===== src/rtl/swu_seq_pkg.sv =====
// Shared definitions for the sliding-window frame sequencer: state encoding
// and the beat-count derivations used to size the frame counters.
package swu_seq_pkg;

  typedef enum logic [1:0] {
    ST_IDLE  = 2'd0,
    ST_RUN   = 2'd1,
    ST_FLUSH = 2'd2
  } seq_state_e;

  function automatic int calc_in_beats(input int ifm_h, input int ifm_w,
                                       input int ifm_ch, input int simd);
    return (ifm_h * ifm_w * ifm_ch) / simd;
  endfunction

  function automatic int calc_out_beats(input int ofm_h, input int ofm_w,
                                        input int k_h, input int k_w,
                                        input int ifm_ch, input int simd);
    return (ofm_h * ofm_w * k_h * k_w * ifm_ch) / simd;
  endfunction

endpackage


===== src/rtl/swu_frame_sequencer.sv =====
// Frame sequencer placed in front of a sliding-window unit: gates its streams
// per frame, counts beats, and resets the window unit between frames.
//
// state    | meaning
// ---------+------------------------------------------------------------
// ST_IDLE  | no frame in progress, streams gated off, waiting for enable
// ST_RUN   | frame active, streams passed through, beats counted
// ST_FLUSH | window unit held in reset for RST_CYCLES cycles
module swu_frame_sequencer
  import swu_seq_pkg::*;
#(
  parameter int SIMD          = 1,
  parameter int IP_PRECISION  = 4,
  parameter int MMV           = 1,
  parameter int IFMChannels   = 2,
  parameter int IFMWidth      = 5,
  parameter int IFMHeight     = 5,
  parameter int OFMWidth      = 3,
  parameter int OFMHeight     = 5,
  parameter int KERNEL_WIDTH  = 3,
  parameter int KERNEL_HEIGHT = 3,
  parameter int RST_CYCLES    = 4
) (
  input  logic                              clk,
  input  logic                              resetn,
  input  logic                              enable,
  input  logic                              abort,
  input  logic [SIMD*IP_PRECISION-1:0]      ip_data,
  input  logic                              ip_axis_tvalid,
  output logic                              ip_axis_tready,
  output logic [SIMD*IP_PRECISION-1:0]      swu_ip_data,
  output logic                              swu_ip_axis_tvalid,
  input  logic                              swu_ip_axis_tready,
  input  logic [MMV*SIMD*IP_PRECISION-1:0]  swu_op_data,
  input  logic                              swu_op_axis_tvalid,
  output logic                              swu_op_axis_tready,
  output logic [MMV*SIMD*IP_PRECISION-1:0]  op_data,
  output logic                              op_axis_tvalid,
  input  logic                              op_axis_tready,
  output logic                              swu_resetn,
  output logic                              busy,
  output logic                              frame_done,
  output logic [15:0]                       frames_completed,
  output logic                              aborted
);

  localparam int IN_BEATS  = calc_in_beats(IFMHeight, IFMWidth, IFMChannels, SIMD);
  localparam int OUT_BEATS = calc_out_beats(OFMHeight, OFMWidth, KERNEL_HEIGHT,
                                            KERNEL_WIDTH, IFMChannels, SIMD);
  localparam int IW = $clog2(IN_BEATS + 1);
  localparam int OW = $clog2(OUT_BEATS + 1);
  localparam int FW = (RST_CYCLES > 1) ? $clog2(RST_CYCLES) : 1;

  localparam logic [IW-1:0] IN_LIMIT   = IW'(IN_BEATS);
  localparam logic [OW-1:0] OUT_LAST   = OW'(OUT_BEATS - 1);
  localparam logic [FW-1:0] FLUSH_LAST = FW'(RST_CYCLES - 1);

  seq_state_e      state_q, state_d;
  logic [IW-1:0]   in_cnt_q, in_cnt_d;
  logic [OW-1:0]   out_cnt_q, out_cnt_d;
  logic [FW-1:0]   flush_cnt_q, flush_cnt_d;
  logic            frame_done_q, frame_done_d;
  logic [15:0]     frames_q, frames_d;
  logic            aborted_q, aborted_d;
  logic            swu_resetn_q, swu_resetn_d;

  logic            run;
  logic            in_open;
  logic            in_hs;
  logic            out_hs;
  logic            final_hs;

  assign swu_ip_data = ip_data;
  assign op_data     = swu_op_data;

  always_comb begin
    run     = (state_q == ST_RUN);
    in_open = (in_cnt_q < IN_LIMIT);

    swu_ip_axis_tvalid = run & ip_axis_tvalid & in_open;
    ip_axis_tready     = run & swu_ip_axis_tready & in_open;
    op_axis_tvalid     = run & swu_op_axis_tvalid;
    swu_op_axis_tready = run & op_axis_tready;

    in_hs    = ip_axis_tvalid & ip_axis_tready;
    out_hs   = op_axis_tvalid & op_axis_tready;
    final_hs = out_hs & (out_cnt_q == OUT_LAST);
  end

  always_comb begin
    state_d      = state_q;
    in_cnt_d     = in_cnt_q;
    out_cnt_d    = out_cnt_q;
    flush_cnt_d  = flush_cnt_q;
    frame_done_d = 1'b0;
    frames_d     = frames_q;
    aborted_d    = aborted_q;

    case (state_q)
      ST_IDLE: begin
        if (enable) begin
          state_d   = ST_RUN;
          aborted_d = 1'b0;
        end
      end
      ST_RUN: begin
        if (in_hs)  in_cnt_d  = in_cnt_q + IW'(1);
        if (out_hs) out_cnt_d = out_cnt_q + OW'(1);
        // A final handshake wins over a coincident abort.
        if (final_hs) begin
          frame_done_d = 1'b1;
          frames_d     = frames_q + 16'd1;
          state_d      = ST_FLUSH;
        end else if (abort) begin
          aborted_d = 1'b1;
          state_d   = ST_FLUSH;
        end
        if (state_d == ST_FLUSH) begin
          in_cnt_d    = '0;
          out_cnt_d   = '0;
          flush_cnt_d = '0;
        end
      end
      ST_FLUSH: begin
        in_cnt_d  = '0;
        out_cnt_d = '0;
        if (flush_cnt_q == FLUSH_LAST) begin
          flush_cnt_d = '0;
          state_d     = enable ? ST_RUN : ST_IDLE;
        end else begin
          flush_cnt_d = flush_cnt_q + FW'(1);
        end
      end
      default: begin
        state_d     = ST_FLUSH;
        flush_cnt_d = '0;
      end
    endcase

    swu_resetn_d = (state_d != ST_FLUSH);
  end

  always_ff @(posedge clk or negedge resetn) begin
    if (!resetn) begin
      state_q      <= ST_FLUSH;
      in_cnt_q     <= '0;
      out_cnt_q    <= '0;
      flush_cnt_q  <= '0;
      frame_done_q <= 1'b0;
      frames_q     <= '0;
      aborted_q    <= 1'b0;
      swu_resetn_q <= 1'b0;
    end else begin
      state_q      <= state_d;
      in_cnt_q     <= in_cnt_d;
      out_cnt_q    <= out_cnt_d;
      flush_cnt_q  <= flush_cnt_d;
      frame_done_q <= frame_done_d;
      frames_q     <= frames_d;
      aborted_q    <= aborted_d;
      swu_resetn_q <= swu_resetn_d;
    end
  end

  assign swu_resetn       = swu_resetn_q;
  assign busy             = (state_q != ST_IDLE);
  assign frame_done       = frame_done_q;
  assign frames_completed = frames_q;
  assign aborted          = aborted_q;

endmodule


===== config.mk =====
export PLATFORM = ihp-sg13g2
export DESIGN_NAME = swu_frame_sequencer
export DESIGN_NICKNAME = d
export VERILOG_FILES = /design/src/rtl/swu_seq_pkg.sv /design/src/rtl/swu_frame_sequencer.sv
export SDC_FILE = /design/constraint.sdc
export NUM_CORES = 1
export LEC_CHECK = 0
export BUFFER_PORTS_ARGS = -buffer_cell sg13g2_buf_2
export CAP_MARGIN = 20
export CORE_MARGIN = 20
export CORE_UTILIZATION = 45
export CTS_CLUSTER_SIZE = 6
export DETAILED_ROUTE_END_ITERATION = 6
export PLACE_DENSITY = 0.69
export RECOVER_POWER = 100
export SYNTH_ARGS = -nofsm -noshare
export SYNTH_HDL_FRONTEND = slang
export SYNTH_SLANG_ARGS = --single-unit

===== constraint.sdc =====
create_clock -name clk -period 1.9 [get_ports clk]
set_clock_uncertainty 0.1 [all_clocks]
set_input_delay 0.38 -clock clk [delete_from_list [all_inputs] [get_ports clk]]
set_output_delay 0.38 -clock clk [all_outputs]
set_load 0.01 [all_outputs]

===== ihp-sg13g2_excerpts/config.mk =====
# Excerpt of ihp-sg13g2/config.mk
# The design's config.mk overrides what is set with ?=.
export DONT_USE_CELLS += \
sg13g2_lgcp_1 \
sg13g2_sighold \
sg13g2_slgcp_1 \
sg13g2_dfrbp_2
export MIN_ROUTING_LAYER    ?= Metal2
export MAX_ROUTING_LAYER    ?= Metal5

===== ihp-sg13g2_excerpts/tech.lef =====
# Excerpt of ihp-sg13g2/lef/sg13g2_tech.lef
LAYER Metal2
  TYPE ROUTING ;
  DIRECTION VERTICAL ;
  PITCH 0.48 ;
  WIDTH 0.20 ;
END Metal2
LAYER Metal3
  TYPE ROUTING ;
  DIRECTION HORIZONTAL ;
  PITCH 0.42 ;
  WIDTH 0.20 ;
END Metal3
LAYER Metal4
  TYPE ROUTING ;
  DIRECTION VERTICAL ;
  PITCH 0.48 ;
  WIDTH 0.20 ;
END Metal4
LAYER Metal5
  TYPE ROUTING ;
  DIRECTION HORIZONTAL ;
  PITCH 0.42 ;
  WIDTH 0.20 ;
END Metal5
# Excerpt of ihp-sg13g2/lef/sg13g2_stdcell.lef
SITE CoreSite
  CLASS CORE ;
  SIZE 0.48 BY 3.78 ;
END CoreSite

===== ihp-sg13g2_excerpts/setRC.tcl =====
# Excerpt of ihp-sg13g2/setRC.tcl
# kohm/um and pF/um, for estimates until the routed wires are extracted.
set_layer_rc -layer Metal2 -resistance 2.53519E-03 -capacitance 1.69121E-04
set_layer_rc -layer Metal3 -resistance 1.54329E-03 -capacitance 1.82832E-04
set_layer_rc -layer Metal4 -resistance 6.31424E-04 -capacitance 1.66454E-04
set_layer_rc -layer Metal5 -resistance 6.84051E-04 -capacitance 8.57431E-05
set_wire_rc -signal -resistance 2.07259E-03 -capacitance 1.73072E-04
set_wire_rc -clock -resistance 2.48603E-03 -capacitance 1.44812E-04

===== ihp-sg13g2_excerpts/cells.lib =====
/* An excerpt, not the whole library; the values are those that the flow read. Cells: for some kinds
   of gate, the type with the most total area after synthesis of the first run. Some cells of the
   worst setup path after synthesis of the first run are included. Delay tables are given for some
   arcs of that path, cut to the rows and columns near its slews and loads. Of an arc's conditions,
   only those that set its delay on the path are kept. Further tables are examples, with their first
   few index points only. Other cells, attributes and tables are omitted. */
/* ihp-sg13g2/lib/sg13g2_stdcell_typ_1p20V_25C.lib */
library (sg13g2_stdcell_typ_1p20V_25C) {
  delay_model : table_lookup;
  capacitive_load_unit (1,pf);
  leakage_power_unit : "1pW";
  time_unit : "1ns";
  voltage_unit : "1V";
  nom_temperature : 25;
  nom_voltage : 1.2;
  operating_conditions (sg13g2_stdcell_typ_1p20V_25C) {
    process : 1;
    temperature : 25;
    voltage : 1.2;
  }
  power_lut_template (POWER_7x7ds1) {
    variable_1 : input_transition_time;
    variable_2 : total_output_net_capacitance;
  }
  lu_table_template (TIMING_DELAY_7x7ds1) {
    variable_1 : input_net_transition;
    variable_2 : total_output_net_capacitance;
  }
  power_lut_template (passive_POWER_7x1ds1) {
    variable_1 : input_transition_time;
  }
  cell (sg13g2_a21o_1) {
    area : 12.7008;
    cell_leakage_power : 158.296;
    pin (X) {
      direction : "output";
      function : "((A1*A2)+B1)";
    }
    pin (A1) {
      direction : "input";
      capacitance : 0.00271758;
    }
    pin (A2) {
      direction : "input";
      capacitance : 0.00280734;
    }
    pin (B1) {
      direction : "input";
      capacitance : 0.00263163;
    }
  }
  cell (sg13g2_and2_1) {
    area : 9.072;
    cell_leakage_power : 137.61;
    pin (X) {
      direction : "output";
      function : "(A*B)";
    }
    pin (A) {
      direction : "input";
      capacitance : 0.00254256;
    }
    pin (B) {
      direction : "input";
      capacitance : 0.00253612;
    }
  }
  cell (sg13g2_and4_1) {
    area : 14.5152;
    pin (X) {
      direction : "output";
      function : "(A*B*C*D)";
      timing () {
        related_pin : "B";
        timing_sense : positive_unate;
        timing_type : combinational;
        cell_rise (TIMING_DELAY_7x7ds1) {
          index_1 ("0.174, 0.3294");
          index_2 ("0.001, 0.0234");
          values ( \
            "0.18056, 0.26552", \
            "0.217087, 0.304998" \
          );
        }
      }
    }
    pin (A) {
      direction : "input";
      capacitance : 0.00236977;
    }
    pin (B) {
      direction : "input";
      capacitance : 0.00249579;
    }
    pin (C) {
      direction : "input";
      capacitance : 0.00249119;
    }
    pin (D) {
      direction : "input";
      capacitance : 0.00249915;
    }
  }
  cell (sg13g2_buf_8) {
    area : 23.5872;
    pin (X) {
      direction : "output";
      function : "A";
      timing () {
        related_pin : "A";
        timing_sense : positive_unate;
        timing_type : combinational;
        cell_rise (TIMING_DELAY_7x7ds1) {
          index_1 ("0.0186, 0.0966, 0.174");
          index_2 ("0.001, 0.1872");
          values ( \
            "0.0558704, 0.128711", \
            "0.0936785, 0.167695", \
            "0.118276, 0.194256" \
          );
        }
      }
    }
    pin (A) {
      direction : "input";
      capacitance : 0.00856578;
    }
  }
  cell (sg13g2_dfrbpq_1) {
    area : 48.9888;
    cell_leakage_power : 510.516;
    pin (Q) {
      direction : "output";
      function : "IQ";
    }
    pin (CLK) {
      direction : "input";
      capacitance : 0.00276968;
      internal_power () {
        rise_power (passive_POWER_7x1ds1) {
          index_1 ("0.0186, 0.0966, 0.174");
          values ( \
            "0.0110468, 0.0106605, 0.0106869" \
          );
        }
      }
    }
    pin (D) {
      direction : "input";
      capacitance : 0.00141962;
    }
    pin (RESET_B) {
      direction : "input";
      capacitance : 0.00508666;
    }
    ff (IQ,IQN) {
      clear : "RESET_B'";
      clocked_on : "CLK";
      next_state : "D";
    }
  }
  cell (sg13g2_nand3_1) {
    area : 9.072;
    cell_leakage_power : 87.1848;
    pin (Y) {
      direction : "output";
      function : "!(A*B*C)";
    }
    pin (A) {
      direction : "input";
      capacitance : 0.00287977;
    }
    pin (B) {
      direction : "input";
      capacitance : 0.00300949;
    }
    pin (C) {
      direction : "input";
      capacitance : 0.00297917;
    }
  }
  cell (sg13g2_nand4_1) {
    area : 10.8864;
    pin (Y) {
      direction : "output";
      function : "!(A*B*C*D)";
      timing () {
        related_pin : "C";
        timing_sense : negative_unate;
        timing_type : combinational;
        cell_fall (TIMING_DELAY_7x7ds1) {
          index_1 ("0.0186, 0.0966, 0.174");
          index_2 ("0.001, 0.0234, 0.039");
          values ( \
            "0.0791897, 0.257114, 0.379621", \
            "0.10484, 0.287102, 0.410026", \
            "0.122763, 0.31317, 0.436788" \
          );
        }
      }
    }
    pin (A) {
      direction : "input";
      capacitance : 0.00287103;
    }
    pin (B) {
      direction : "input";
      capacitance : 0.00301034;
    }
    pin (C) {
      direction : "input";
      capacitance : 0.00302907;
    }
    pin (D) {
      direction : "input";
      capacitance : 0.00299934;
    }
  }
  cell (sg13g2_nor3_2) {
    area : 16.3296;
    pin (Y) {
      direction : "output";
      function : "!(A+B+C)";
      timing () {
        related_pin : "B";
        timing_sense : negative_unate;
        timing_type : combinational;
        cell_rise (TIMING_DELAY_7x7ds1) {
          index_1 ("0.0186, 0.0966");
          index_2 ("0.001, 0.0468");
          values ( \
            "0.0646975, 0.269395", \
            "0.0892436, 0.298488" \
          );
        }
      }
    }
    pin (A) {
      direction : "input";
      capacitance : 0.00575969;
    }
    pin (B) {
      direction : "input";
      capacitance : 0.0057518;
    }
    pin (C) {
      direction : "input";
      capacitance : 0.00557185;
    }
  }
  cell (sg13g2_xnor2_1) {
    area : 14.5152;
    cell_leakage_power : 194.767;
    pin (Y) {
      direction : "output";
      function : "!(A^B)";
      timing () {
        related_pin : "B";
        timing_sense : positive_unate;
        timing_type : combinational;
        when : "A";
        cell_fall (TIMING_DELAY_7x7ds1) {
          index_1 ("0.0186, 0.0966, 0.174, 0.3294");
          index_2 ("0.001, 0.0234");
          values ( \
            "0.0719399, 0.16319", \
            "0.103958, 0.197621", \
            "0.124748, 0.219568", \
            "0.154555, 0.252014" \
          );
        }
      }
      internal_power () {
        related_pin : "B";
        rise_power (POWER_7x7ds1) {
          index_1 ("0.0186, 0.0966, 0.174");
          index_2 ("0.001, 0.0234");
          values ( \
            "0.00795466, 0.0079216", \
            "0.00761747, 0.00777512", \
            "0.00762305, 0.00778906" \
          );
        }
      }
    }
    pin (A) {
      direction : "input";
      capacitance : 0.00562179;
    }
    pin (B) {
      direction : "input";
      capacitance : 0.00508831;
    }
  }
}

==> Use of the excerpt's cells after synthesis of the first run <==
{ "synth_cell_usage": {"columns": ["cell_type", "count", "total_area_um2"], "rows": [
  ["dfrbpq_1", 38, 1861.6],
  ["xnor2_1", 16, 232.2],
  ["a21o_1", 14, 177.8],
  ["nand3_1", 17, 154.2],
  ["and2_1", 11, 99.8],
  ["nand4_1", 9, 98.0],
  ["and4_1", 3, 43.5],
  ["buf_8", 1, 23.6],
  ["nor3_2", 1, 16.3],
  ["other types (20)", 102, 909.0],
  ["all cells", 212, 3616.1]
]} }

==> Slew, load and delay along the worst setup path after synthesis of the first run <==
No wires, ideal clock.
{ "synth_path_start": {"path_type": "input-to-reg", "input_arrival_ns": 0.3800} }
{ "synth_arcs": {"columns": ["cell_type", "arc", "edges", "in_slew_ns", "load_pF", "cell_delay_ns"], "rows": [
  ["nand2_1", "B->Y", "rise->fall", 0.0000, 0.0087, 0.0602],
  ["nor3_2", "B->Y", "fall->rise", 0.0584, 0.0228, 0.1756],
  ["and4_1", "B->X", "rise->rise", 0.1816, 0.0087, 0.2116],
  ["buf_8", "A->X", "rise->rise", 0.0641, 0.0299, 0.0894],
  ["nand4_1", "C->Y", "rise->fall", 0.0303, 0.0051, 0.1155],
  ["xnor2_1", "B->Y", "fall->fall", 0.1121, 0.0014, 0.1099]
]} }
{ "synth_capture": {"arrival_time_ns": 1.1422, "required_ns": 1.6767, "path_slack_ns": 0.5345} }

==> results of run 1 <==
critical path, delay by kind of cell, from the launching register on:
kind | cells | cell delay (ps)
buffers and inverters | 2 | 390
and+or+nand+nor | 2 | 300
AOI/OAI and AO/OA | 3 | 410
DFF | 1 | 240
synth_stat cells:
library cell | count | area share [%]
dfrbpq_1 | 38 | 51
nand2_1 | 20 | 4.0
nand3_1 | 17 | 4.3
xnor2_1 | 16 | 6.4
a21o_1 | 14 | 4.9
and2_1 | 11 | 2.8
buf_1 | 11 | 2.2
inv_1 | 11 | 1.7
o21ai_1 | 11 | 2.8
nand4_1 | 9 | 2.7
a21oi_1 | 8 | 2.0
nor4_1 | 7 | 2.1
nand2b_1 | 6 | 1.5
buf_2 | 4 | 1.0
nor2_1 | 4 | 0.80
and3_1 | 3 | 1.1
and4_1 | 3 | 1.2
or2_1 | 3 | 0.75
a21oi_2 | 2 | 0.80
a221oi_1 | 2 | 0.80
nand3b_1 | 2 | 0.70
nor3_1 | 2 | 0.50
xor2_1 | 2 | 0.80
a22oi_1 | 1 | 0.30
buf_8 | 1 | 0.65
nor3_2 | 1 | 0.45
nor4_2 | 1 | 0.60
or3_1 | 1 | 0.35
or4_1 | 1 | 0.40
stage by stage:
stage / setup slack, ps / cells / area (um2) / power [uW] / hold WS, ps
final: 347 / 251 / 3930 / 2000 / 186
after global routing: 175 / 251 / 3930 / 2110 / 203
after CTS: 397 / 251 / 4000 / 2030 / 193
after detailed placement: 274 / 240 / 3850 / 1670 / 181
after global placement: 320 / 240 / 3850 / 1660 / 181
after floorplan: 534 / 212 / 3620 / 1550 / 185
worst paths after layout:
| path | depth (start not counted) | slack [ps] | end | start |
|---|---|---|---|---|
| setup reg to reg | 7 | 350 | in_cnt_q[1] | out_cnt_q[3] |
| max in group asynchronous | 3 | 870 | frames_completed[12] | resetn |
| min in group asynchronous | 1 | 310 | in_cnt_q[5] | resetn |
| setup / recovery | 7 | 350 | in_cnt_q[1] | out_cnt_q[3] |
| hold / removal | 1 | 190 | frames_completed[15] | frames_completed[15] |
| hold reg to reg | 1 | 190 | frames_completed[15] | frames_completed[15] |
kinds of logic (layout without fill, tap and decap cells):
| group | count (synthesis) | after routing | share of synthesized area (%) |
|---|---|---|---|
| flip-flops | 38 | 38 | 51.5 |
| XOR/XNOR | 18 | 18 | 7.23 |
| buffers and inverters | 27 | 66 | 5.52 |
| AO/OA/AOI/OAI | 38 | 38 | 11.6 |
| AND/OR/NAND/NOR | 91 | 91 | 24.2 |
power breakdown:
part	switching (uW)	internal (uW)
logic	235	144
registers	60.4	1210
clock network	178	176
total	473	1530
state kept, by name (all words and copies together), names as in the netlist:
signal / flops
flush_cnt_q: 2
frames_completed: 16
in_cnt_q: 6
aborted: 1
out_cnt_q: 9
frame_done: 1
state_q: 2
swu_resetn: 1
cell type report:
cell class / count / share of cell area (%)
flip-flops and latches: 38 / 47.3
clock buffers: 9 / 3.32
multi-input cells: 147 / 39.1
repair buffers: 44 / 8.40
inverters: 11 / 1.52
clock inverters: 2 / 0.277
metal layers:
layer | up-vias | global-route usage [%]
Metal2 | 709 | 11.8
Metal4 | 0 | 0.0556
Metal1 | 841 | -
Metal5 | - | 0
Metal3 | 13 | 9.06
==> flow_summary.html, run 1 <==
<table>
<tr><th>Metric</th><th>Value</th></tr>
<tr><th colspan="2">GRT</th></tr>
<tr><td>Remaining global-route overflow</td><td>0</td></tr>
<tr><td>Number of global-route vias before repair</td><td>~1,600</td></tr>
<tr><td>Largest net degree at the start of global routing</td><td>9</td></tr>
<tr><td>Number of antenna violations at the first check in global routing</td><td>0</td></tr>
<tr><td>Wire length of the first global-routing pass</td><td>9630 um</td></tr>
<tr><td>Total routing usage reported by global routing</td><td>5.14%</td></tr>
<tr><th colspan="2">Clock network</th></tr>
<tr><td>CTS clk-pin slew, worst paths</td><td>40 ps</td></tr>
<tr><td>Total setup buffers inserted after CTS</td><td>0</td></tr>
<tr><td>Post-CTS resize count</td><td>0</td></tr>
<tr><td>Clock sinks</td><td>38</td></tr>
<tr><td>Number of levels the H-tree was split into</td><td>3</td></tr>
<tr><td>TritonCTS Buffers</td><td>9</td></tr>
<tr><td>CTS tree</td><td>done</td></tr>
<tr><td>Clock latency of the later-clocked register in the worst-skew pair</td><td>230 ps</td></tr>
<tr><td>Root Buffer</td><td>buf_4</td></tr>
<tr><td>Max Root-Sink Buffers</td><td>2</td></tr>
<tr><td>CTS Hold Buffers Added</td><td>0</td></tr>
<tr><th colspan="2">Floorplan</th></tr>
<tr><td>Number of I/O pins</td><td>48</td></tr>
<tr><td>Height of the chip</td><td>130 um</td></tr>
<tr><td>Horizontal die dimension</td><td>130 um</td></tr>
<tr><td>Tapcells inserted</td><td>0</td></tr>
<tr><td>Effective utilization at floorplan</td><td>46.6%</td></tr>
<tr><td># rows</td><td>23</td></tr>
<tr><td>Die Outline Area</td><td>16,800 um2</td></tr>
<tr><td>Core Region</td><td>7760 um2</td></tr>
<tr><th colspan="2">Detailed routing</th></tr>
<tr><td>Metal2 wire length</td><td>2780 um</td></tr>
<tr><td>Post-route DRC violation count</td><td>0</td></tr>
<tr><td>Routed wire length</td><td>about 6000 um</td></tr>
<tr><td>Number of vias after detailed routing</td><td>1,563</td></tr>
<tr><td>Metal3 wirelength from detailed routing</td><td>3020 um</td></tr>
<tr><td>Detailed Routing Iterations Pass 1</td><td>4</td></tr>
<tr><td>Highest routed layer</td><td>Metal4</td></tr>
<tr><td>Remaining antenna violation count after routing</td><td>0</td></tr>
<tr><td>Routed len/inst</td><td>23.4 um</td></tr>
<tr><td>Average vias per placed instance</td><td>6.23</td></tr>
<tr><td>Violation count after the first detailed-route iteration</td><td>75</td></tr>
<tr><td>Amount of wire on Metal4 after detailed routing</td><td>82 um</td></tr>
<tr><th colspan="2">STA</th></tr>
<tr><td>Max Transition Viols Final</td><td>0</td></tr>
<tr><td>Final setup fails</td><td>0</td></tr>
<tr><td>Number of max-fanout violations in the final report</td><td>0</td></tr>
<tr><td>Period Utilization, post-route</td><td>81.8%</td></tr>
<tr><td>Worst max-slew margin expressed relative to the limit</td><td>between 80% and 90%</td></tr>
<tr><td>Actual transition at the worst max-transition pin</td><td>418 ps</td></tr>
<tr><td>Minimum clock period after layout</td><td>1550 ps</td></tr>
<tr><td>Number of endpoints with negative hold slack in the final report</td><td>0</td></tr>
<tr><td>RSZ-0062 raised after global routing</td><td>no</td></tr>
<tr><td>Maximum achievable frequency</td><td>644 MHz</td></tr>
<tr><td>Accumulated negative setup slack</td><td>0 ps</td></tr>
<tr><th colspan="2">Synth</th></tr>
<tr><td>Synthesis-stage register bit count</td><td>38</td></tr>
<tr><td>Warnings, synthesis</td><td>1</td></tr>
<tr><td>Mean cell area of the mapped netlist</td><td>17.1 um2</td></tr>
<tr><td>Net count of the mapped netlist</td><td>228</td></tr>
<tr><td>Cells after synthesis</td><td>~210</td></tr>
<tr><td>Number of unique standard cell types used by synthesis</td><td>29</td></tr>
<tr><td>Synthesized cell area</td><td>3620 um2</td></tr>
<tr><td>Sequential-to-total area share from yosys stat</td><td>51.5%</td></tr>
<tr><th colspan="2">Cells and area</th></tr>
<tr><td>Nets@finish</td><td>roughly 270</td></tr>
<tr><td>Footprint of the multi-input gates</td><td>1540 um2</td></tr>
<tr><td>Most frequent cells in the layout</td><td>38 x dfrbpq_1, 38 x buf_1, 20 x nand2_1</td></tr>
<tr><td>FF+latch area</td><td>1860 um2</td></tr>
<tr><td>Final-layout fill cell count</td><td>471</td></tr>
<tr><td>Final Util</td><td>50.7%</td></tr>
<tr><td># diodes</td><td>0</td></tr>
<tr><td>Share of layout cells above drive strength 1</td><td>~6.8%</td></tr>
<tr><td>Area Growth Syn to Fin</td><td>8.73%</td></tr>
<tr><th colspan="2">Setup path</th></tr>
<tr><td>Crit path kind</td><td>flop to flop</td></tr>
<tr><td>Critical path required time</td><td>1910 ps</td></tr>
<tr><td>Worst Path Arrival</td><td>1570 ps</td></tr>
<tr><td>Slowest cell on the critical path</td><td>dfrbpq_1</td></tr>
<tr><td>Biggest cell delay along the critical path</td><td>240 ps</td></tr>
<tr><td>Maximum fanout along the worst path</td><td>8</td></tr>
<tr><td>Launching element type of the critical path</td><td>flop</td></tr>
<tr><td>Crit path cell chain</td><td>nand3b_1, nor4_1, buf_1, a21oi_1, buf_1, a21oi_1, o21ai_1</td></tr>
<tr><td>Type of destination of the critical path</td><td>flop</td></tr>
<tr><th colspan="2">Power and ir drop</th></tr>
<tr><td>Leakage power summed over all cells</td><td>0.251 uW</td></tr>
<tr><td>Ratio of total power to cell area</td><td>509 nW/um2</td></tr>
<tr><td>Peak supply drop</td><td>0.00804 V</td></tr>
<tr><th colspan="2">Place</th></tr>
<tr><td>Detailed placement HPWL</td><td>4550 um</td></tr>
<tr><td>Routability Congestion</td><td>0.514</td></tr>
<tr><td>Number of I/O port buffers</td><td>31</td></tr>
<tr><th colspan="2">Outcome</th></tr>
<tr><td>Status</td><td>completed</td></tr>
<tr><th colspan="2">Hold path</th></tr>
<tr><td>Worst hold path class</td><td>flop to flop</td></tr>
<tr><th colspan="2">Job</th></tr>
<tr><td>Number of violations of the max-capacitance limit</td><td>0</td></tr>
</table>
(Power assumes the default switching activity.)
==> inputs of run 2 (changes only) <==
Settings changed: PLACE_DENSITY 0.69 to 0.72.
Clock period 1.9 ns to 1.31 ns, I/O delays scaled along.
==> run 2 against run 1 <==
  * Critical path depth decreased by 2
  * Sequential cell count unchanged
  * Worst hold slack lost 56 ps
  * Register-to-register slack got worse by 300 ps
  * Clock-buffer cell count up 5
  * Sequential power grew 43%
  * Wire length increased by 5.8%
  * Total power up 53%
  * Combinational power is 78% higher
  * Critical endpoint is now ip_axis_tready
  * Largest cell class unchanged
  * Highest routed layer unchanged
==> flow_summary.html, run 2 (synthesized netlist as in run 1, its figures left out) <==
<table>
<tr><th>Metric</th><th>Value</th></tr>
<tr><th colspan="2">Outcome</th></tr>
<tr><td>Status</td><td>completed (unchanged)</td></tr>
<tr><th colspan="2">Setup path</th></tr>
<tr><td>Biggest cell delay along the critical path</td><td>200 ps (was 240 ps)</td></tr>
<tr><td>Worst path most repeated cell</td><td>and2_1</td></tr>
<tr><td>Slowest cell on the critical path</td><td>dfrbpq_2 (was dfrbpq_1)</td></tr>
<tr><td>Crit path cell chain</td><td>or3_1, nand3_1, and2_1, and2_1, buf_2 (was nand3b_1, nor4_1, buf_1, a21oi_1, buf_1, a21oi_1, o21ai_1)</td></tr>
<tr><td>Maximum fanout along the worst path</td><td>5 (was 8)</td></tr>
<tr><td>Launching element type of the critical path</td><td>flop (unchanged)</td></tr>
<tr><td>Crit path kind</td><td>flop to primary output (was flop to flop)</td></tr>
<tr><td>Worst Path Arrival</td><td>920 ps (was 1570 ps)</td></tr>
<tr><td>Type of destination of the critical path</td><td>primary output (was flop)</td></tr>
<tr><td>FF-to-FF Start</td><td>frames_completed[4] (was out_cnt_q[3])</td></tr>
<tr><td>Worst reg2reg setup slack</td><td>50 ps (was 350 ps)</td></tr>
<tr><td>Family of cells with the greatest summed delay on the critical path</td><td>simple AND/OR/NAND/NOR gates (was compound AO/OA/AOI/OAI gates)</td></tr>
<tr><td>CP bufs+invs</td><td>1 (was 2)</td></tr>
<tr><td>Worst r2r path cells</td><td>6 (was 7)</td></tr>
<tr><td>Critical path required time</td><td>950 ps (was 1910 ps)</td></tr>
<tr><td>Worst flop-to-flop path endpoint</td><td>frames_completed[11] (was in_cnt_q[1])</td></tr>
<tr><th colspan="2">Cells and area</th></tr>
<tr><td># diodes</td><td>0 (unchanged)</td></tr>
<tr><td>Area Growth Syn to Fin</td><td>19.9% (was 8.73%)</td></tr>
<tr><td>FF+latch area</td><td>1870 um2 (was 1860 um2)</td></tr>
<tr><td>Leading cell type in the layout, fill and taps excluded</td><td>buf_1</td></tr>
<tr><td>Share of layout cells above drive strength 1</td><td>12.5% (was 6.77%)</td></tr>
<tr><td>Number of flip-flops under the largest register name</td><td>16 (unchanged)</td></tr>
<tr><td>Most frequent cells in the layout</td><td>72 x buf_1, 36 x dfrbpq_1, 19 x nand2_1 (was 38 x dfrbpq_1, 38 x buf_1, 20 x nand2_1)</td></tr>
<tr><td>Nets@finish</td><td>307 (was 267)</td></tr>
<tr><td>Final Util</td><td>55.9% (was 50.7%)</td></tr>
<tr><td>Footprint of the multi-input gates</td><td>1580 um2 (was 1540 um2)</td></tr>
<tr><td>Final-layout fill cell count</td><td>450 (was 471)</td></tr>
<tr><td>Post-route insts no fill</td><td>296 (was 251)</td></tr>
<tr><th colspan="2">Detailed routing</th></tr>
<tr><td>Detailed Routing Iterations Pass 1</td><td>4 (unchanged)</td></tr>
<tr><td>Number of vias after detailed routing</td><td>1,719 (was 1,563)</td></tr>
<tr><td>Violation count after the first detailed-route iteration</td><td>107 (was 75)</td></tr>
<tr><td>Remaining antenna violation count after routing</td><td>0 (unchanged)</td></tr>
<tr><td>Routed len/inst</td><td>21.0 um (was 23.4 um)</td></tr>
<tr><td>Average vias per placed instance</td><td>5.81 (was 6.23)</td></tr>
<tr><td>Metal3 wirelength from detailed routing</td><td>2860 um (was 3020 um)</td></tr>
<tr><td>Routed wire length</td><td>6230 um (was 5880 um)</td></tr>
<tr><td>Metal2 wire length</td><td>3270 um (was 2780 um)</td></tr>
<tr><td>Post-route DRC violation count</td><td>0 (unchanged)</td></tr>
<tr><td>Amount of wire on Metal4 after detailed routing</td><td>100 um (was 82 um)</td></tr>
<tr><th colspan="2">Power and ir drop</th></tr>
<tr><td>Net Sw Frac</td><td>23.9% (was 23.7%)</td></tr>
<tr><td>Peak supply drop</td><td>0.00676 V (was 0.00804 V)</td></tr>
<tr><td>Internal</td><td>2330 uW (was 1530 uW)</td></tr>
<tr><td>Reg power frac</td><td>59.3% (was 63.3%)</td></tr>
<tr><td>Leakage power summed over all cells</td><td>0.233 uW (was 0.251 uW)</td></tr>
<tr><td>Overall power of the completed layout</td><td>3060 uW (was 2000 uW)</td></tr>
<tr><td>Combinational share of power</td><td>22.0% (was 19.0%)</td></tr>
<tr><td>Clock group share of total power</td><td>18.7% (was 17.7%)</td></tr>
<tr><td>Reported net switching power</td><td>732 uW (was 473 uW)</td></tr>
<tr><td>Ratio of total power to cell area</td><td>705 nW/um2 (was 509 nW/um2)</td></tr>
<tr><th colspan="2">Clock network</th></tr>
<tr><td>Number of levels the H-tree was split into</td><td>3 (unchanged)</td></tr>
<tr><td>CTS tree</td><td>done (unchanged)</td></tr>
<tr><td>Clock sinks</td><td>38 (unchanged)</td></tr>
<tr><td>Clock latency of the later-clocked register in the worst-skew pair</td><td>220 ps (was 230 ps)</td></tr>
<tr><td>Max Root-Sink Buffers</td><td>2 (unchanged)</td></tr>
<tr><td>TritonCTS Buffers</td><td>9 (unchanged)</td></tr>
<tr><td>CTS clk-pin slew, worst paths</td><td>40 ps (about the same)</td></tr>
<tr><td>Root Buffer</td><td>buf_4 (unchanged)</td></tr>
<tr><th colspan="2">GRT</th></tr>
<tr><td>Number of antenna violations at the first check in global routing</td><td>0 (unchanged)</td></tr>
<tr><td>Largest net degree at the start of global routing</td><td>9 (unchanged)</td></tr>
<tr><td>Remaining global-route overflow</td><td>0 (unchanged)</td></tr>
<tr><td>Total routing usage reported by global routing</td><td>5.34% (was 5.14%)</td></tr>
<tr><td>Number of global-route vias before repair</td><td>1,760 (was 1,603)</td></tr>
<tr><td>Wire length of the first global-routing pass</td><td>10,300 um (was 9630 um)</td></tr>
<tr><th colspan="2">Floorplan</th></tr>
<tr><td># rows</td><td>23 (unchanged)</td></tr>
<tr><td>Die Outline Area</td><td>16,800 um2 (unchanged)</td></tr>
<tr><td>Horizontal die dimension</td><td>130 um (unchanged)</td></tr>
<tr><td>Height of the chip</td><td>130 um (unchanged)</td></tr>
<tr><td>Number of I/O pins</td><td>48 (unchanged)</td></tr>
<tr><td>Tapcells inserted</td><td>0 (unchanged)</td></tr>
<tr><td>Core Region</td><td>7760 um2 (unchanged)</td></tr>
<tr><td>Effective utilization at floorplan</td><td>46.6% (unchanged)</td></tr>
<tr><th colspan="2">STA</th></tr>
<tr><td>Maximum achievable frequency</td><td>roughly 780 MHz</td></tr>
<tr><td>Final setup fails</td><td>0 (unchanged)</td></tr>
<tr><td>Worst max-slew margin expressed relative to the limit</td><td>90.5% (was 83.3%)</td></tr>
<tr><td>Actual transition at the worst max-transition pin</td><td>237 ps (was 418 ps)</td></tr>
<tr><td>Number of max-fanout violations in the final report</td><td>0 (unchanged)</td></tr>
<tr><td>RSZ-0062 raised after global routing</td><td>yes (was no)</td></tr>
<tr><td>Max Transition Viols Final</td><td>0 (unchanged)</td></tr>
<tr><td>Final setup slack of the worst path</td><td>28.7 ps (was 347 ps)</td></tr>
<tr><td>Minimum clock period after layout</td><td>1280 ps</td></tr>
<tr><td>Period Utilization, post-route</td><td>97.8%</td></tr>
<tr><td>Number of endpoints with negative hold slack in the final report</td><td>0 (unchanged)</td></tr>
<tr><th colspan="2">Hold path</th></tr>
<tr><td>Hold endpoint</td><td>state_q[0] (was frames_completed[15])</td></tr>
<tr><td>Startpoint of the worst hold path</td><td>enable (was frames_completed[15])</td></tr>
<tr><td>Worst Hold Depth</td><td>3 (was 1)</td></tr>
<tr><td>Worst hold path class</td><td>input pin to flop (was flop to flop)</td></tr>
<tr><th colspan="2">Job</th></tr>
<tr><td>Number of violations of the max-capacitance limit</td><td>0 (unchanged)</td></tr>
<tr><th colspan="2">Place</th></tr>
<tr><td>Routability Congestion</td><td>0.523 (was 0.514)</td></tr>
<tr><td>Number of I/O port buffers</td><td>31 (unchanged)</td></tr>
<tr><td>Worst slack after detailed placement</td><td>-45.6 ps (was 274 ps)</td></tr>
<tr><td>Count of placed standard cells including taps</td><td>274 (was 240)</td></tr>
<tr><td>Detailed placement HPWL</td><td>4770 um (was 4550 um)</td></tr>
</table>
## run 2: changes by cell type in the layout (fill, tap and decap cells not counted), moves of 2 or more
cell,previous run,this run
and2_2,0,2
a21oi_2,1,3
dfrbpq_1,38,36
nor4_2,0,2
dfrbpq_2,0,2
a21oi_1,9,7
buf_2,6,16
and2_1,11,9
nor4_1,8,6
buf_1,38,72
## run 2: what timing repair did
item	4_1_cts	5_1_grt
gates resized for setup	1	8
pin swaps	0	5
hold buffers	0	0
endpoints found under the setup margin	2	27
setup buffers	1	5
## run 2: power by group through the flow
| stage | clock network (uW) | logic (uW) | registers, uW |
|---|---|---|---|
| 5_1_grt | 634 | 746 | 1820 |
| 2_1_floorplan | 0 | 420 | 1830 |
| 3_3_place_gp | 0 | 650 | 1830 |
| 4_1_cts | 587 | 665 | 1810 |
| 6_report | 572 | 673 | 1810 |
| 3_5_place_dp | 0 | 661 | 1830 |
## run 2: worst max-delay path by stage
stage | from | to | slack (ps) | cells after the start
global route | out_cnt_q[7] | out_cnt_q[5] | -40 | 7
global placement | op_axis_tready | frames_completed[11] | 10 | 7
CTS | frames_completed[4] | frames_completed[11] | 9 | 6
finish | in_cnt_q[2] | ip_axis_tready | 30 | 5
floorplan | out_cnt_q[3] | frames_completed[11] | 6 | 6
detailed placement | op_axis_tready | frames_completed[4] | -50 | 7
## run 2: layer usage
layer | part of all wire, % | vias to the layer above | global-route usage [%]
Metal5 | 0 | - | 0
Metal4 | 1.6 | 0 | 0.0834
Metal3 | 46 | 38 | 8.89
Metal2 | 53 | 756 | 12.9
Metal1 | - | 925 | -
## run 2: layout make-up
cell class                      instances  share of cell area [%]
Clock buffer                           14                    3.85
Clock inverter                          2                   0.251
Inverter                               11                    1.38
Multi-Input combinational cell        147                    36.4
Sequential cell                        38                    43.0
Timing Repair Buffer                   84                    15.1
## run 2: tightest hold or removal path, cell delays in order
cell and delay (ps):
buf_2 60, nand2b_1 40, o21ai_1 50
## run 2: stage by stage
| step | hold WS (ps) | area (um2) | TNS, ps |
|---|---|---|---|
| 3_5_place_dp | 173 | 4130 | -67.4 |
| 6_report | 130 | 4340 | 0 |
| 4_1_cts | 121 | 4310 | 0 |
| 5_1_grt | 119 | 4340 | -394 |
| 2_1_floorplan | 185 | 3620 | 0 |
| 3_3_place_gp | 170 | 4130 | 0 |
==> inputs of run 3 (changes only) <==
--- a/config.mk
+++ b/config.mk
@@ -10,4 +10,5 @@
 export CORE_MARGIN = 20
 export CORE_UTILIZATION = 45
+export CTS_BUF_LIST = sg13g2_buf_8
 export CTS_CLUSTER_SIZE = 6
 export DETAILED_ROUTE_END_ITERATION = 6
--- a/constraint.sdc
+++ b/constraint.sdc
@@ -3,3 +3,3 @@
 set_input_delay 0.262 -clock clk [delete_from_list [all_inputs] [get_ports clk]]
 set_output_delay 0.262 -clock clk [all_outputs]
-set_load 0.01 [all_outputs]
+set_load 0.005 [all_outputs]
==> run 3 against run 2 <==
  * Wire length down 0.56%
  * Worst hold slack better by 38 ps
  * Total power rose by 8.2%
  * Maximum frequency rose by 2.0%
  * Highest routed layer unchanged
  * Die area unchanged
  * Critical endpoint is now frames_completed[11]
  * Non-clock buffer count unchanged
  * Worst setup slack improved by 26 ps
  * Final cell count stayed put
  * Critical path type is now flop to flop
  * Sequential power is essentially flat
  * Combinational power shrank 3.1%
==> flow_summary.html, run 3 (synthesized netlist as in run 1, its figures left out) <==
<table>
<tr><th>Metric</th><th>Value</th></tr>
<tr><th colspan="2">Outcome</th></tr>
<tr><td>Status</td><td>completed (unchanged)</td></tr>
<tr><th colspan="2">Cells and area</th></tr>
<tr><td>Share of layout cells above drive strength 1</td><td>11.1% (was 12.5%)</td></tr>
<tr><td>Footprint of the multi-input gates</td><td>1580 um2 (about the same)</td></tr>
<tr><td># diodes</td><td>0 (unchanged)</td></tr>
<tr><td>Nets@finish</td><td>307 (unchanged)</td></tr>
<tr><td>Number of flip-flops under the largest register name</td><td>16 (unchanged)</td></tr>
<tr><td>Final-layout fill cell count</td><td>449 (was 450)</td></tr>
<tr><td>Area Growth Syn to Fin</td><td>21.7% (was 19.9%)</td></tr>
<tr><td>Leading cell type in the layout, fill and taps excluded</td><td>buf_1 (unchanged)</td></tr>
<tr><td>Post-route insts no fill</td><td>296 (unchanged)</td></tr>
<tr><td>FF+latch area</td><td>1870 um2 (unchanged)</td></tr>
<tr><td>Most frequent cells in the layout</td><td>70 x buf_1, 36 x dfrbpq_1, 19 x nand2_1 (was 72 x buf_1, 36 x dfrbpq_1, 19 x nand2_1)</td></tr>
<tr><th colspan="2">GRT</th></tr>
<tr><td>Total routing usage reported by global routing</td><td>5.42% (was 5.34%)</td></tr>
<tr><td>Number of global-route vias before repair</td><td>1,733 (was 1,760)</td></tr>
<tr><td>Remaining global-route overflow</td><td>0 (unchanged)</td></tr>
<tr><td>Number of antenna violations at the first check in global routing</td><td>0 (unchanged)</td></tr>
<tr><td>Largest net degree at the start of global routing</td><td>9 (unchanged)</td></tr>
<tr><td>Wire length of the first global-routing pass</td><td>10,200 um (was 10,300 um)</td></tr>
<tr><th colspan="2">Place</th></tr>
<tr><td>Routability Congestion</td><td>0.523 (unchanged)</td></tr>
<tr><td>Number of I/O port buffers</td><td>31 (unchanged)</td></tr>
<tr><td>Worst slack after detailed placement</td><td>-45.6 ps (unchanged)</td></tr>
<tr><td>Count of placed standard cells including taps</td><td>274 (unchanged)</td></tr>
<tr><td>Detailed placement HPWL</td><td>4770 um (unchanged)</td></tr>
<tr><th colspan="2">Clock network</th></tr>
<tr><td>CTS clk-pin slew, worst paths</td><td>30 ps (was 40 ps)</td></tr>
<tr><td>Max Root-Sink Buffers</td><td>2 (unchanged)</td></tr>
<tr><td>Root Buffer</td><td>buf_8 (was buf_4)</td></tr>
<tr><td>CTS Hold Buffers Added</td><td>0 (unchanged)</td></tr>
<tr><td>Clock sinks</td><td>38 (unchanged)</td></tr>
<tr><td>TritonCTS Buffers</td><td>9 (unchanged)</td></tr>
<tr><td>Number of levels the H-tree was split into</td><td>3 (unchanged)</td></tr>
<tr><td>Clock latency of the later-clocked register in the worst-skew pair</td><td>170 ps (was 220 ps)</td></tr>
<tr><td>CTS tree</td><td>done (unchanged)</td></tr>
<tr><th colspan="2">Detailed routing</th></tr>
<tr><td>Average vias per placed instance</td><td>5.74 (was 5.81)</td></tr>
<tr><td>Post-route DRC violation count</td><td>0 (unchanged)</td></tr>
<tr><td>Routed len/inst</td><td>20.9 um (was 21.0 um)</td></tr>
<tr><td>Detailed Routing Iterations Pass 1</td><td>4 (unchanged)</td></tr>
<tr><td>Remaining antenna violation count after routing</td><td>0 (unchanged)</td></tr>
<tr><td>Violation count after the first detailed-route iteration</td><td>122 (was 107)</td></tr>
<tr><td>Number of vias after detailed routing</td><td>1,700 (was 1,719)</td></tr>
<tr><td>Routed wire length</td><td>6190 um (was 6230 um)</td></tr>
<tr><th colspan="2">Setup path</th></tr>
<tr><td>Biggest cell delay along the critical path</td><td>190 ps (was 200 ps)</td></tr>
<tr><td>Type of destination of the critical path</td><td>flop (was primary output)</td></tr>
<tr><td>Launching element type of the critical path</td><td>flop (unchanged)</td></tr>
<tr><td>Worst path most repeated cell</td><td>and4_1 (was and2_1)</td></tr>
<tr><td>Maximum fanout along the worst path</td><td>4 (was 5)</td></tr>
<tr><td>FF-to-FF Start</td><td>frames_completed[4] (unchanged)</td></tr>
<tr><td>Worst Path Arrival</td><td>1210 ps (was 920 ps)</td></tr>
<tr><td>Critical Path Source</td><td>frames_completed[4] (was in_cnt_q[2])</td></tr>
<tr><td>Crit path kind</td><td>flop to flop (was flop to primary output)</td></tr>
<tr><td>Critical path required time</td><td>1260 ps (was 950 ps)</td></tr>
<tr><td>Slowest cell on the critical path</td><td>and4_1 (was dfrbpq_2)</td></tr>
<tr><td>Crit path cell chain</td><td>and4_1, and3_1, and4_1, buf_2, nand4_1, xnor2_1 (was or3_1, nand3_1, and2_1, and2_1, buf_2)</td></tr>
<tr><th colspan="2">Power and ir drop</th></tr>
<tr><td>Clock group share of total power</td><td>25.4% (was 18.7%)</td></tr>
<tr><td>Combinational share of power</td><td>19.7% (was 22.0%)</td></tr>
<tr><td>Leakage power summed over all cells</td><td>0.231 uW (was 0.233 uW)</td></tr>
<tr><td>Peak supply drop</td><td>0.0109 V (was 0.00676 V)</td></tr>
<tr><td>Reg power frac</td><td>54.9% (was 59.3%)</td></tr>
<tr><td>Ratio of total power to cell area</td><td>752 nW/um2 (was 705 nW/um2)</td></tr>
<tr><td>Net Sw Frac</td><td>23.0% (was 23.9%)</td></tr>
<tr><td>Reported net switching power</td><td>763 uW (was 732 uW)</td></tr>
<tr><td>Internal</td><td>2550 uW (was 2330 uW)</td></tr>
<tr><th colspan="2">STA</th></tr>
<tr><td>Worst slack on hold paths</td><td>169 ps (was 130 ps)</td></tr>
<tr><td>Period Utilization, post-route</td><td>95.8% (was 97.8%)</td></tr>
<tr><td>Final setup fails</td><td>0 (unchanged)</td></tr>
<tr><td>RSZ-0062 raised after global routing</td><td>yes (unchanged)</td></tr>
<tr><td>Number of max-fanout violations in the final report</td><td>0 (unchanged)</td></tr>
<tr><td>Maximum achievable frequency</td><td>796 MHz (was 780 MHz)</td></tr>
<tr><td>Number of endpoints with negative hold slack in the final report</td><td>0 (unchanged)</td></tr>
<tr><td>Max Transition Viols Final</td><td>0 (unchanged)</td></tr>
<tr><td>Final setup slack of the worst path</td><td>54.4 ps (was 28.7 ps)</td></tr>
<tr><td>Minimum clock period after layout</td><td>1260 ps (was 1280 ps)</td></tr>
<tr><td>Worst max-slew margin expressed relative to the limit</td><td>90.6% (was 90.5%)</td></tr>
<tr><td>Actual transition at the worst max-transition pin</td><td>235 ps (was 237 ps)</td></tr>
<tr><th colspan="2">Floorplan</th></tr>
<tr><td># rows</td><td>23 (unchanged)</td></tr>
<tr><td>Core Region</td><td>7760 um2 (unchanged)</td></tr>
<tr><td>Horizontal die dimension</td><td>130 um (unchanged)</td></tr>
<tr><td>Number of I/O pins</td><td>48 (unchanged)</td></tr>
<tr><td>Tapcells inserted</td><td>0 (unchanged)</td></tr>
<tr><td>Die Outline Area</td><td>16,800 um2 (unchanged)</td></tr>
<tr><td>Effective utilization at floorplan</td><td>46.6% (unchanged)</td></tr>
<tr><td>Height of the chip</td><td>130 um (unchanged)</td></tr>
<tr><th colspan="2">Hold path</th></tr>
<tr><td>Startpoint of the worst hold path</td><td>frames_completed[15] (was enable)</td></tr>
<tr><td>Worst hold path class</td><td>flop to flop (was input pin to flop)</td></tr>
<tr><th colspan="2">Job</th></tr>
<tr><td>Number of violations of the max-capacitance limit</td><td>0 (unchanged)</td></tr>
</table>
==> run 3: changes by cell type in the layout (fill, tap and decap cells not counted) <==
| cell | delta |
|---|---|
| buf_4 | -9 |
| buf_8 | +9 |
| inv_1 | +5 |
| buf_2 | -3 |
| buf_1 | -2 |
| and2_1 | +1 |
| and2_2 | -1 |
==> run 3: metrics by stage <==
step	total power, uW	area [um2]	utilization [%]	TNS, ps
finish	3310	4400	56.7	0
global route	3460	4400	56.7	-270
CTS	3320	4380	56.4	0
detailed placement	2480	4130	53.2	-67.4
global placement	2470	4130	53.2	0
floorplan	2240	3620	-	0
==> run 3: path summary, 6_finish.rpt <==
| path | end | slack, ps | cells after the start |
|---|---|---|---|
| setup / recovery | frames_completed[11] | 50 | 6 |
| hold / removal | frames_completed[15] | 170 | 1 |
| setup reg to reg | frames_completed[11] | 50 | 6 |
| hold reg to reg | frames_completed[15] | 170 | 1 |
| max in group asynchronous | frames_completed[8] | 490 | 2 |
| min in group asynchronous | out_cnt_q[0] | 320 | 1 |
==> run 3: timing repair <==
item / 4_1_cts / 5_1_grt
setup endpoints to repair: 0 / 25
setup buffers: 0 / 6
gates resized for setup: 0 / 9
==> run 3: power by group through the flow <==
stage               Clock (uW)  Combinational, uW  Sequential [uW]
floorplan                    0                409             1830
global placement             0                636             1830
detailed placement           0                648             1830
CTS                        856                650             1820
global route               903                729             1830
finish                     840                652             1820
==> run 3: critical path, delay by kind of cell, from the launching register on <==
family | cells | cell delay, ps
XOR/XNOR | 1 | 120
AND/OR/NAND/NOR | 4 | 640
buffers and inverters | 1 | 110
flip-flops | 1 | 180
==> run 3: area by class of cell <==
cell class	instances	share of cell area, %
flip-flops and latches	38	42.4
multi-input cells	147	35.8
repair buffers	84	14.8
clock buffers	9	4.82
inverters	11	1.36
clock inverters	7	0.866
==> run 3: per-layer routing <==
metal / share of wire, % / GRT usage (%) / wire length, um / vias up
Metal1: - / - / - / 927
Metal4: 2.2 / 0.0834 / 136 / 0
Metal3: 46 / 8.79 / 2860 / 32
Metal5: 0 / 0 / 0 / -
Metal2: 52 / 13.4 / 3200 / 741
